==> config.mk <==
export PLATFORM = asap7
export DESIGN_NAME = pattern_write_arbiter_flat
export DESIGN_NICKNAME = d
export VERILOG_FILES = /design/src/rtl/pattern_write_arbiter_if.sv /design/src/rtl/pattern_write_arbiter.sv /design/src/flat_wrapper.sv
export SDC_FILE = /design/constraint.sdc
export NUM_CORES = 1
export LEC_CHECK = 0
export BUFFER_PORTS_ARGS = -buffer_cell BUFx2_ASAP7_75t_R
export CORE_MARGIN = 0.75
export CORE_UTILIZATION = 52
export CORNER = BC
export CTS_CLUSTER_SIZE = 25
export DETAILED_ROUTE_END_ITERATION = 12
export PLACE_DENSITY = 0.9
export SYNTH_ARGS = -nofsm -noshare
export SYNTH_HDL_FRONTEND = slang
export SYNTH_SLANG_ARGS = --single-unit
==> constraint.sdc <==
# times in ps, capacitances in fF
create_clock -name clk -period 280 [get_ports clk]
set_input_delay 14 -clock clk [delete_from_list [all_inputs] [get_ports clk]]
set_output_delay 14 -clock clk [all_outputs]
set_load 0.5 [all_outputs]
==> src/rtl/pattern_write_arbiter_if.sv <==
// pattern_write_arbiter_if: request/grant handshakes of both requesters plus the field write port.
interface pattern_write_arbiter_if #(
    parameter int DATA_W = 8
);
    logic              r0_valid;
    logic              r0_ready;
    logic [2:0]        r0_buf;
    logic [4:0]        r0_field;
    logic [DATA_W-1:0] r0_data;
    logic              r1_valid;
    logic              r1_ready;
    logic [2:0]        r1_buf;
    logic [4:0]        r1_field;
    logic [DATA_W-1:0] r1_data;
    logic [2:0]        wr_buf;
    logic [4:0]        wr_field;
    logic [DATA_W-1:0] wr_data;
    logic              wr_strobe;

    modport master (
        output r0_valid, r0_buf, r0_field, r0_data,
        output r1_valid, r1_buf, r1_field, r1_data,
        input  r0_ready, r1_ready, wr_buf, wr_field, wr_data, wr_strobe
    );

    modport slave (
        input  r0_valid, r0_buf, r0_field, r0_data,
        input  r1_valid, r1_buf, r1_field, r1_data,
        output r0_ready, r1_ready, wr_buf, wr_field, wr_data, wr_strobe
    );
endinterface

==> src/rtl/pattern_write_arbiter.sv <==
// pattern_write_arbiter: pat-priority arbiter for the pattern-buffer field write port with host starvation guard.
// Defining PWA_WRITE_COUNT_EN adds per-requester strobed-write counters cnt0/cnt1.
module pattern_write_arbiter #(
    parameter int BUF_COUNT   = 8,
    parameter int FIELD_COUNT = 22,
    parameter int DATA_W      = 8,
    parameter int MAX_WAIT    = 15
) (
    input  logic                   clk,
    input  logic                   reset_n,
    pattern_write_arbiter_if.slave bus,
    input  logic [2:0]             active_buf,
    input  logic                   protect_en,
    input  logic                   err_clr,
    output logic                   err_range
`ifdef PWA_WRITE_COUNT_EN
    ,
    output logic [15:0]            cnt0,
    output logic [15:0]            cnt1
`endif
);
    typedef enum logic {PRIO, FORCE} state_t;

    state_t            state, state_nxt;
    logic              elig1, grant0, grant1, accept, bad;
    logic [7:0]        wait_cnt, wait_nxt;
    logic [2:0]        sel_buf;
    logic [4:0]        sel_field;
    logic [DATA_W-1:0] sel_data;

    assign elig1 = bus.r1_valid && !(protect_en && bus.r1_buf == active_buf);
    assign wait_nxt = (!bus.r1_valid || grant1) ? 8'd0 :
                      (elig1 && wait_cnt != 8'hFF) ? wait_cnt + 8'd1 : wait_cnt;

    always_ff @(posedge clk or negedge reset_n)
        if (!reset_n) state <= PRIO;
        else          state <= state_nxt;

    // Force on the cycle the host's losing streak reaches MAX_WAIT, so its grant lands on the next one.
    always_comb
        state_nxt = (state == PRIO) ? ((wait_nxt == 8'(MAX_WAIT)) ? FORCE : PRIO)
                                    : ((grant1 || !bus.r1_valid) ? PRIO : FORCE);

    always_comb begin
        grant1 = elig1 && (state == FORCE || !bus.r0_valid);
        grant0 = bus.r0_valid && !grant1;
    end

    assign bus.r0_ready = grant0;
    assign bus.r1_ready = grant1;
    assign accept       = grant0 || grant1;
    assign sel_buf      = grant1 ? bus.r1_buf   : bus.r0_buf;
    assign sel_field    = grant1 ? bus.r1_field : bus.r0_field;
    assign sel_data     = grant1 ? bus.r1_data  : bus.r0_data;
    assign bad          = {1'b0, sel_buf} >= 4'(BUF_COUNT) || {1'b0, sel_field} >= 6'(FIELD_COUNT);

    always_ff @(posedge clk or negedge reset_n)
        if (!reset_n) begin
            wait_cnt      <= '0;
            bus.wr_buf    <= '0;
            bus.wr_field  <= '0;
            bus.wr_data   <= '0;
            bus.wr_strobe <= 1'b0;
            err_range     <= 1'b0;
        end else begin
            wait_cnt      <= wait_nxt;
            bus.wr_strobe <= accept && !bad;
            if (accept && !bad) begin
                bus.wr_buf   <= sel_buf;
                bus.wr_field <= sel_field;
                bus.wr_data  <= sel_data;
            end
            err_range <= !err_clr && (err_range || (accept && bad));
        end

`ifdef PWA_WRITE_COUNT_EN
    always_ff @(posedge clk or negedge reset_n)
        if (!reset_n) begin
            cnt0 <= '0;
            cnt1 <= '0;
        end else if (err_clr) begin
            cnt0 <= '0;
            cnt1 <= '0;
        end else if (accept && !bad) begin
            if (grant1) cnt1 <= cnt1 + 16'd1;
            else        cnt0 <= cnt0 + 16'd1;
        end
`endif
endmodule

==> src/flat_wrapper.sv <==
// flat-port wrapper written by rule: the top's interface ports become plain ports
module pattern_write_arbiter_flat 
#(
    parameter int BUF_COUNT   = 8,
    parameter int FIELD_COUNT = 22,
    parameter int DATA_W      = 8,
    parameter int MAX_WAIT    = 15
)
  (clk, reset_n, active_buf, protect_en, err_clr, err_range, bus_r0_valid, bus_r0_buf, bus_r0_field, bus_r0_data, bus_r1_valid, bus_r1_buf, bus_r1_field, bus_r1_data, bus_r0_ready, bus_r1_ready, bus_wr_buf, bus_wr_field, bus_wr_data, bus_wr_strobe);
  pattern_write_arbiter_if #(.DATA_W(DATA_W)) bus_i ();
  input  logic clk;
  input  logic reset_n;
  input  logic [2:0] active_buf;
  input  logic protect_en;
  input  logic err_clr;
  output logic err_range;
  input wire logic [$bits(bus_i.r0_valid)-1:0] bus_r0_valid;
  input wire logic [$bits(bus_i.r0_buf)-1:0] bus_r0_buf;
  input wire logic [$bits(bus_i.r0_field)-1:0] bus_r0_field;
  input wire logic [$bits(bus_i.r0_data)-1:0] bus_r0_data;
  input wire logic [$bits(bus_i.r1_valid)-1:0] bus_r1_valid;
  input wire logic [$bits(bus_i.r1_buf)-1:0] bus_r1_buf;
  input wire logic [$bits(bus_i.r1_field)-1:0] bus_r1_field;
  input wire logic [$bits(bus_i.r1_data)-1:0] bus_r1_data;
  output wire logic [$bits(bus_i.r0_ready)-1:0] bus_r0_ready;
  output wire logic [$bits(bus_i.r1_ready)-1:0] bus_r1_ready;
  output wire logic [$bits(bus_i.wr_buf)-1:0] bus_wr_buf;
  output wire logic [$bits(bus_i.wr_field)-1:0] bus_wr_field;
  output wire logic [$bits(bus_i.wr_data)-1:0] bus_wr_data;
  output wire logic [$bits(bus_i.wr_strobe)-1:0] bus_wr_strobe;
  assign bus_i.r0_valid = bus_r0_valid;
  assign bus_i.r0_buf = bus_r0_buf;
  assign bus_i.r0_field = bus_r0_field;
  assign bus_i.r0_data = bus_r0_data;
  assign bus_i.r1_valid = bus_r1_valid;
  assign bus_i.r1_buf = bus_r1_buf;
  assign bus_i.r1_field = bus_r1_field;
  assign bus_i.r1_data = bus_r1_data;
  assign bus_r0_ready = bus_i.r0_ready;
  assign bus_r1_ready = bus_i.r1_ready;
  assign bus_wr_buf = bus_i.wr_buf;
  assign bus_wr_field = bus_i.wr_field;
  assign bus_wr_data = bus_i.wr_data;
  assign bus_wr_strobe = bus_i.wr_strobe;
  pattern_write_arbiter #(.BUF_COUNT(BUF_COUNT), .FIELD_COUNT(FIELD_COUNT), .DATA_W(DATA_W), .MAX_WAIT(MAX_WAIT)) u_core (.clk(clk), .reset_n(reset_n), .bus(bus_i), .active_buf(active_buf), .protect_en(protect_en), .err_clr(err_clr), .err_range(err_range));
endmodule
==> results.txt, run 1 <==
largest net degree at the start of global routing: 28
drt pass-1 iters: 3
sequential element share of the synthesized area: 0.429
RR Endpoint: u_core.bus.wr_data[3]
# rows: 24
Vias/cell: 6.05
CTS Buf Count: 3
post-synthesis simple-gate area fraction: 0.231
commonest non-fill, non-tap cell in the layout: BUFx2
adder-cell share of the synthesized area: 0
Clock Latency Late Sink: 39 ps
Die Y: 8.28 um
Final ANT Viol Nets: 0
Max-Cap Viols: 0
hold path startpoint: bus_r1_valid
kind of critical path: register to output port
Leak: 15.3 nW
clk root buf: BUFx2
R2R Setup Slk: 63 ps
Finish-stage setup viols: 0
setup bufs post-CTS: 0
Nets: 312
post-route insts no fill: 318
area of the multi-input gates: 11.4 sq um
Final Skew: 3.77 ps
WP data required: 266 ps
Seq cells post-synth: 27
CTS tree: built
Peak supply drop: 2630 uV
Place WS: 53.5 ps
Fin. Hold Viols: 0
CP Max Fanout: 18
Critical Path End Type: output port
yosys warns: 1
largest family of logic cells by synthesized area: simple AND/OR/NAND/NOR gates
Worst-Margin Slew: 87.6 ps
Port Buf Inserts: 60
Max Freq: 4600 MHz
ant diodes: 0
routed vias: 1923
Die Wd: 8.28 um
compound-gate portion of the synthesized area: 0.208
Min Hold Slack: 0.503 ps
Initial Utilization: 0.546
max-slew violation count: 0
Period Utilization, post-route: 0.777
final setup margin: 62.5 ps
area grow syn2layout: 29.8%
Netlist cell types: 28
Synth Area per Inst: 0.133 sq um
Core Box Area: 43.7 sq um
normalized max-slew margin: 0.726
Pwr per Cell Area: 10600 nW/um^2
Routed WL per cell: 1.51 um
vias in the first global route: 1928
total grt overflow: 0
Reg clk slew, reported paths: 36 ps
RR Startpoint: u_core.state
DRC: 0
most frequent cells in the layout: BUFx2, INVx1, DFFASRHQNx1, TIEHIx1, AO21x1
# IOs: 61
Clock Sinks: 27
RSZ-0062 raised after global routing: false
FILL cells: 248
Placed Cells incl. Taps: 309
Post-Synthesis Cells: 180
HPWL after DPL: 380 um
register area: 10.2 sq um
WHS Path Cells: 3
xor/xnor share of the synthesized area: 0.0403
end of the worst hold path: u_core.wait_cnt[4]
H-tree depth: 1
share of layout cells above drive strength 1: 0.448
Worst Path Arrival: 204 ps
post-synth top area cell: DFFASRHQNx1
Final Wtd Congestion: 0.519
final wirelength: 481 um
GRT Overall Usage: 0.0902
status: finished clean
Die ar.: 68.5 sq um
first-pass GRT wire length: 787 um
Worst Hold Class: input pin to register
post-synthesis cell area: 23.9 sq um
final worst path period need: 218 ps
Iteration-0 DRC Markers: 23
leading post-synthesis cells by cell area: DFFASRHQNx1, OA21x2, AO21x1
clk buf depth: 2
Final Util: 0.709
Fin Setup TNS: 0 ps
R2R cell count: 6
crit start category: register
top-area cell type share of the netlist area: 0.429
## critical path, stage by stage (launching register included)
cell and delay (ps):
DFFASRHQNx1 55, AOI21x1 30, NAND2x2 19, BUFx3 27, AND2x2 20, BUFx2 12
## timing repair
item                                   CTS  global route
hold buffers                             5             0
gates resized for setup                  0             0
endpoints found under the hold margin   29             0
## power by group
| part | leakage, nW | total [W] | internal (W) | switching (W) |
|---|---|---|---|---|
| Clock | 0.196 | 0.0000639 | 0.0000174 | 0.0000465 |
| Combinational | 12.0 | 0.000124 | 0.0000690 | 0.0000546 |
| Sequential | 3.06 | 0.000140 | 0.000134 | 0.00000595 |
| Total | 15.3 | 0.000327 | 0.000220 | 0.000107 |
## layout make-up
type	count	area share
multi-input cells	113	0.369
flip-flops and latches	27	0.330
repair buffers	68	0.161
inverters	31	0.0466
well taps	48	0.0452
tie cells	27	0.0381
clock buffers	3	0.00706
clock inverters	1	0.00282
## worst max path at each step
stage	from	to	slack, ps	cells after the start
2_1_floorplan	u_core.state	u_core.bus.wr_data[0]	75	7
3_3_place_gp	bus_r1_buf[1]	u_core.bus.wr_data[2]	55	8
3_5_place_dp	bus_r1_buf[1]	u_core.bus.wr_data[1]	53	8
4_1_cts	u_core.state	bus_r0_ready	62	5
5_1_grt	u_core.state	bus_r0_ready	56	5
6_report	u_core.state	bus_r0_ready	62	5
## metal layers
| metal | GRT usage | wire length (um) | up-vias |
|---|---|---|---|
| M1 | - | - | 751 |
| M2 | 0.179 | 164 | 999 |
| M3 | 0.195 | 243 | 128 |
| M4 | 0.0228 | 42 | 45 |
| M5 | 0.0395 | 31 | 0 |
| M6 | 0 | 0 | 0 |
| M7 | 0 | 0 | - |
## metrics by stage
step / cell area, sq um / power, W
2_1_floorplan: 25.0 / 0.000226
3_3_place_gp: 30.3 / 0.000264
3_5_place_dp: 30.3 / 0.000266
4_1_cts: 31.0 / 0.000329
5_1_grt: 31.0 / 0.000339
6_report: 31.0 / 0.000327
## synth_stat cells (all sizes together)
cell type,n
OR5,1
AND2,3
NOR2,6
AND3,19
DFFASRHQN,27
INV,31
AOI21,4
OA21,20
NAND2,2
NAND3,1
AND4,4
OR4,4
OR2,15
AO32,1
BUF,8
NOR3,2
AO21,21
TIEHI,1
XOR2,4
AO221,1
XNOR2,2
AO222,1
OR3,1
AOI211,1
## registers in the layout, summed over array words and instances (netlist names)
register / flops
u_core.bus.wr_strobe: 1
u_core.bus.wr_field: 5
u_core.wait_cnt: 8
u_core.err_range: 1
u_core.bus.wr_data: 8
u_core.state: 1
u_core.bus.wr_buf: 3
## cells by family (layout without fill, tap and decap cells)
logic type,after synthesis,count (layout)
buf+inv,39,103
xor+xnor,6,6
other cells,1,27
compound gates,49,49
simple gates,58,58
flops,27,27
No activity file was read; power rests on OpenSTA's default activity.
==> run 2, diff against run 1 <==
- CORE_UTILIZATION: 52 -> 47
- PLACE_DENSITY: 0.9 -> 0.86
- clock period: 280 -> 200 ps (I/O delays scaled with it)
==> results.txt, run 2 (synthesized netlist as in run 1, its figures left out) <==
H-tree depth: 1 (unchanged)
CP Max Fanout: 18 (unchanged)
Switching Power: 0.000146 W (was 0.000107 W)
Pwr per Cell Area: 15200 nW/um^2 (was 10600 nW/um^2)
Worst-Margin Slew: 87.7 ps (was 87.6 ps)
final worst path period need: 189 ps
Clock Sinks: 27 (unchanged)
Final ANT Viol Nets: 0 (unchanged)
DRC: 0 (unchanged)
drt pass-1 iters: 3 (unchanged)
vias in the first global route: 1950 (was 1928)
largest net degree at the start of global routing: 28 (unchanged)
Min Hold Slack: 0.610 ps (was 0.503 ps)
R2R cell count: 6 (unchanged)
Critical Path End Type: output port (unchanged)
Core Box Area: 49.7 sq um (was 43.7 sq um)
final setup margin: 10.7 ps (was 62.5 ps)
Max-Cap Viols: 0 (unchanged)
Port Buf Inserts: 60 (unchanged)
Clock Latency Late Sink: 38 ps (was 39 ps)
Routed WL per cell: 1.42 um (was 1.51 um)
HPWL after DPL: 391 um (was 380 um)
normalized max-slew margin: 0.726 (about the same)
routed vias: 1923 (unchanged)
kind of critical path: register to output port (unchanged)
Worst Hold Class: input pin to async pin (was input pin to register)
clk buf depth: 2 (unchanged)
share of layout cells above drive strength 1: 0.470 (was 0.448)
worst setup path startpoint: u_core.state (unchanged)
combinational cell fraction of total power: 0.369 (was 0.377)
Reg clk slew, reported paths: 33 ps (was 36 ps)
Fin. Hold Viols: 0 (unchanged)
RR Endpoint: u_core.wait_cnt[3] (was u_core.bus.wr_data[3])
Final Util: 0.650 (was 0.709)
Die Y: 8.63 um (was 8.28 um)
commonest non-fill, non-tap cell in the layout: BUFx2 (unchanged)
crit start category: register (unchanged)
Iteration-0 DRC Markers: 16 (was 23)
Setup crit end: bus_r0_ready (unchanged)
total grt overflow: 0 (unchanged)
first-pass GRT wire length: 809 um (was 787 um)
P_int: 0.000345 W (was 0.000220 W)
Placed Cells incl. Taps: 322 (was 309)
RSZ-0062 raised after global routing: false (unchanged)
CTS Buf Count: 3 (unchanged)
# IOs: 61 (unchanged)
Die ar.: 74.4 sq um (was 68.5 sq um)
Vias/cell: 5.77 (was 6.05)
Worst Path Arrival: 179 ps (was 204 ps)
area grow syn2layout: 35.2% (was 29.8%)
FILL cells: 289 (was 248)
Place WS: 3.88 ps (was 53.5 ps)
top flop regs: u_core.bus.wr_data (8), u_core.wait_cnt (8), u_core.bus.wr_field (5) (unchanged)
Leak: 16.5 nW (was 15.3 nW)
CTS tree: built (unchanged)
Peak supply drop: 3640 uV (was 2630 uV)
final wirelength: 474 um (was 481 um)
R2R Setup Slk: 11 ps (was 63 ps)
Max Freq: 5280 MHz
# rows: 26 (was 24)
most frequent cells in the layout: BUFx2, INVx1, DFFASRHQNx1, TIEHIx1, AO21x1 (unchanged)
Finish-stage setup viols: 0 (unchanged)
Sw Share: 0.297 (was 0.327)
Die Wd: 8.63 um (was 8.28 um)
Initial Utilization: 0.481 (was 0.546)
WP data required: 190 ps (was 266 ps)
ant diodes: 0 (unchanged)
sequential share of power: 0.397 (was 0.427)
status: finished clean (unchanged)
post-route insts no fill: 333 (was 318)
GRT Overall Usage: 0.0837 (was 0.0902)
Period Utilization, post-route: 0.947
Nets: 323 (was 312)
Final Skew: 3.59 ps (was 3.77 ps)
total power: 0.000491 W (was 0.000327 W)
clk root buf: BUFx2 (unchanged)
max-slew violation count: 0 (unchanged)
Clock Power Share: 0.234 (was 0.195)
RR Startpoint: u_core.wait_cnt[3] (was u_core.state)
Final Wtd Congestion: 0.532 (was 0.519)
## run 2: cell type report
cell class                      instances  area, sq um  share of cell area
Multi-Input combinational cell        113         11.4               0.354
Sequential cell                        27         10.2               0.317
Tap cell                               52         1.52              0.0470
Clock buffer                            4        0.452              0.0140
Inverter                               31         1.44              0.0447
Timing Repair Buffer                   79         6.04               0.187
Tie cell                               27         1.18              0.0366
## run 2: stage by stage
| step | TNS [ps] | cell area [sq um] |
|---|---|---|
| global placement | 0 | 31.3 |
| floorplan | -12.3 | 25.0 |
| CTS | 0 | 32.3 |
| global route | 0 | 32.3 |
| finish | 0 | 32.3 |
| detailed placement | 0 | 31.3 |
## run 2: metal layers
metal  track usage  wire length [um]
M7               0                 0
M6               0                 0
M5          0.0372                30
M4          0.0245                59
M3           0.173               226
M2           0.173               158
## run 2: worst min-delay path by stage
stage	end	slack, ps	start	cells after the start
4_1_cts	u_core.bus.wr_data[4]	3	reset_n	3
6_report	u_core.bus.wr_data[4]	0.6	reset_n	3
5_1_grt	u_core.bus.wr_strobe	2	reset_n	3
3_3_place_gp	u_core.bus.wr_strobe	25	reset_n	1
3_5_place_dp	u_core.err_range	26	err_clr	3
2_1_floorplan	u_core.bus.wr_buf[0]	-7	reset_n	0
## run 2: critical path, cell delays in order (launching register included)
cell and delay (ps):
DFFASRHQNx1 50, AOI21x1 18, NAND2x2 18, BUFx4f 22
AND2x2 19, BUFx2 12
## run 2: power groups by stage
| stage | logic [W] | clock network [W] | registers (W) |
|---|---|---|---|
| finish | 0.000181 | 0.000115 | 0.000195 |
| CTS | 0.000182 | 0.000117 | 0.000195 |
| global route | 0.000192 | 0.000124 | 0.000197 |
| detailed placement | 0.000179 | 0 | 0.000200 |
| global placement | 0.000178 | 0 | 0.000200 |
| floorplan | 0.000117 | 0 | 0.000200 |
## run 2: timing repair
item,CTS,global route
gates resized for setup,0,1
endpoints found under the hold margin,31,0
hold buffers,6,0
setup buffers,1,0
endpoints found under the setup margin,1,1
==> run 3, diff against run 2 <==
--- a/constraint.sdc
+++ b/constraint.sdc
@@ -4,2 +4,2 @@
 set_output_delay 10 -clock clk [all_outputs]
-set_load 0.5 [all_outputs]
+set_load 10 [all_outputs]
==> results.txt, run 3 (synthesized netlist as in run 1, its figures left out) <==
commonest non-fill, non-tap cell in the layout: BUFx2 (unchanged)
Nets: 326 (was 323)
DRC: 0 (unchanged)
CTS Buf Count: 3 (unchanged)
vias in the first global route: 1887 (was 1950)
Finish-stage setup viols: 0 (unchanged)
Fin. Hold Viols: 0 (unchanged)
RSZ-0062 raised after global routing: false (unchanged)
area grow syn2layout: 35.9% (was 35.2%)
total power: 0.000560 W (was 0.000491 W)
fin area: 32.5 sq um (was 32.3 sq um)
Peak supply drop: 4110 uV (was 3640 uV)
routed vias: 1981 (was 1923)
worst setup path startpoint: u_core.state (unchanged)
total grt overflow: 0 (unchanged)
normalized max-slew margin: 0.726 (about the same)
crit start category: register (unchanged)
largest net degree at the start of global routing: 28 (unchanged)
H-tree depth: 1 (unchanged)
R2R cell count: 7 (was 6)
Clock Sinks: 27 (unchanged)
Vias/cell: 5.90 (was 5.77)
# rows: 26 (unchanged)
Final Skew: 4.81 ps (was 3.59 ps)
Final Wtd Congestion: 0.547 (was 0.532)
final worst path period need: 194 ps (was 189 ps)
ant diodes: 0 (unchanged)
Final ANT Viol Nets: 0 (unchanged)
Die ar.: 74.4 sq um (unchanged)
area post-placement: 31.3 sq um (unchanged)
Worst-Margin Slew: 87.8 ps (was 87.7 ps)
Setup crit end: u_core.state (was bus_r0_ready)
Max-Cap Viols: 0 (unchanged)
Initial Utilization: 0.481 (unchanged)
Critical Path End Type: register (was output port)
Reg clk slew, reported paths: 37 ps (was 33 ps)
status: finished clean (unchanged)
final wirelength: 492 um (was 474 um)
Clock Latency Late Sink: 40 ps (was 38 ps)
CTS tree: built (unchanged)
Port Buf Inserts: 60 (unchanged)
CP Max Fanout: 11 (was 18)
first-pass GRT wire length: 819 um (was 809 um)
Leak: 16.7 nW (was 16.5 nW)
RR Startpoint: u_core.state (was u_core.wait_cnt[3])
max-slew violation count: 0 (unchanged)
Fin Setup TNS: 0 ps (unchanged)
Pwr per Cell Area: 17300 nW/um^2 (was 15200 nW/um^2)
Worst Hold Class: input pin to async pin (unchanged)
Period Utilization, post-route: 0.971 (was 0.947)
Die Y: 8.63 um (unchanged)
Routed WL per cell: 1.46 um (was 1.42 um)
HPWL after DPL: 380 um (was 391 um)
# IOs: 61 (unchanged)
Min Hold Slack: 1.62 ps (was 0.610 ps)
GRT Overall Usage: 0.0846 (was 0.0837)
Iteration-0 DRC Markers: 22 (was 16)
clk buf depth: 2 (unchanged)
clk root buf: BUFx2 (unchanged)
kind of critical path: register to register (was register to output port)
Worst Path Arrival: 224 ps (was 179 ps)
Max Freq: 5150 MHz (was 5280 MHz)
most frequent cells in the layout: BUFx2, INVx1, DFFASRHQNx1, TIEHIx1, AO21x1 (unchanged)
share of layout cells above drive strength 1: 0.475 (was 0.470)
WP data required: 230 ps (was 190 ps)
top flop regs: u_core.bus.wr_data (8), u_core.wait_cnt (8), u_core.bus.wr_field (5) (unchanged)
Die Wd: 8.63 um (unchanged)
Core Box Area: 49.7 sq um (unchanged)
RR Endpoint: u_core.state (was u_core.wait_cnt[3])
R2R Setup Slk: 6 ps (was 11 ps)
drt pass-1 iters: 2 (was 3)
-- run 3: cell types whose count changed in the layout (fill, tap and decap cells not counted), sizes merged --
cell	change
INV	+1
BUF	+2
-- run 3: worst min-delay path by stage --
stage | start | end | slack [ps] | cells past startpoint
after floorplan | reset_n | u_core.bus.wr_buf[0] | -7 | 0
after global placement | err_clr | u_core.err_range | 26 | 3
after detailed placement | err_clr | u_core.err_range | 26 | 3
after CTS | reset_n | u_core.bus.wr_data[2] | 1 | 3
after global routing | bus_r0_valid | u_core.err_range | 2 | 3
final | reset_n | u_core.bus.wr_data[2] | 2 | 3
-- run 3: metrics by stage --
step / worst slack, ps / util / cells
2_1_floorplan: -14.8 / - / 206
3_5_place_dp: 2.54 / 0.630 / 322
4_1_cts: 3.87 / 0.648 / 333
5_1_grt: 0.829 / 0.654 / 336
6_report: 5.72 / 0.654 / 336
3_3_place_gp: 3.98 / 0.630 / 322
-- run 3: cell type report --
cell class	count	area [sq um]
sequential	27	10.2
tap	52	1.52
multi-input combinational	113	11.4
timing repair buffer	82	6.34
fill	275	17.2
inverter	31	1.44
clock inverter	1	0.0875
tie	27	1.18
clock buffer	3	0.219
-- run 3: worst max-delay path, cell delays in order (launching register included) --
cell and delay, ps:
DFFASRHQNx1 51, AOI21x1 19, BUFx3 17, BUFx3 18, AO21x1 26, AO21x1 19, AND3x1 19, AO21x1 14
-- run 3: power by group --
part	switching [W]	internal, W
Sequential	0.00000778	0.000188
Combinational	0.000167	0.000107
Clock	0.0000666	0.0000243
-- run 3: per-layer routing --
layer / share of wire / up-vias / wire length (um) / track usage
M7: 0 / - / 0 / 0
M6: 0 / 0 / 0 / 0
M5: 0.051 / 0 / 25 / 0.0292
M4: 0.11 / 39 / 56 / 0.0229
M3: 0.48 / 139 / 237 / 0.160
M2: 0.35 / 1024 / 172 / 0.201
M1: - / 779 / - / -
-- run 3: repair_timing --
| item | 4_1_cts | 5_1_grt |
|---|---|---|
| resized for setup | 3 | 0 |
| pin swaps | 0 | 2 |
| endpoints found under the hold margin | 31 | 0 |
| hold buffers | 6 | 0 |
| setup endpoints to repair | 1 | 1 |
| setup buffers | 1 | 3 |
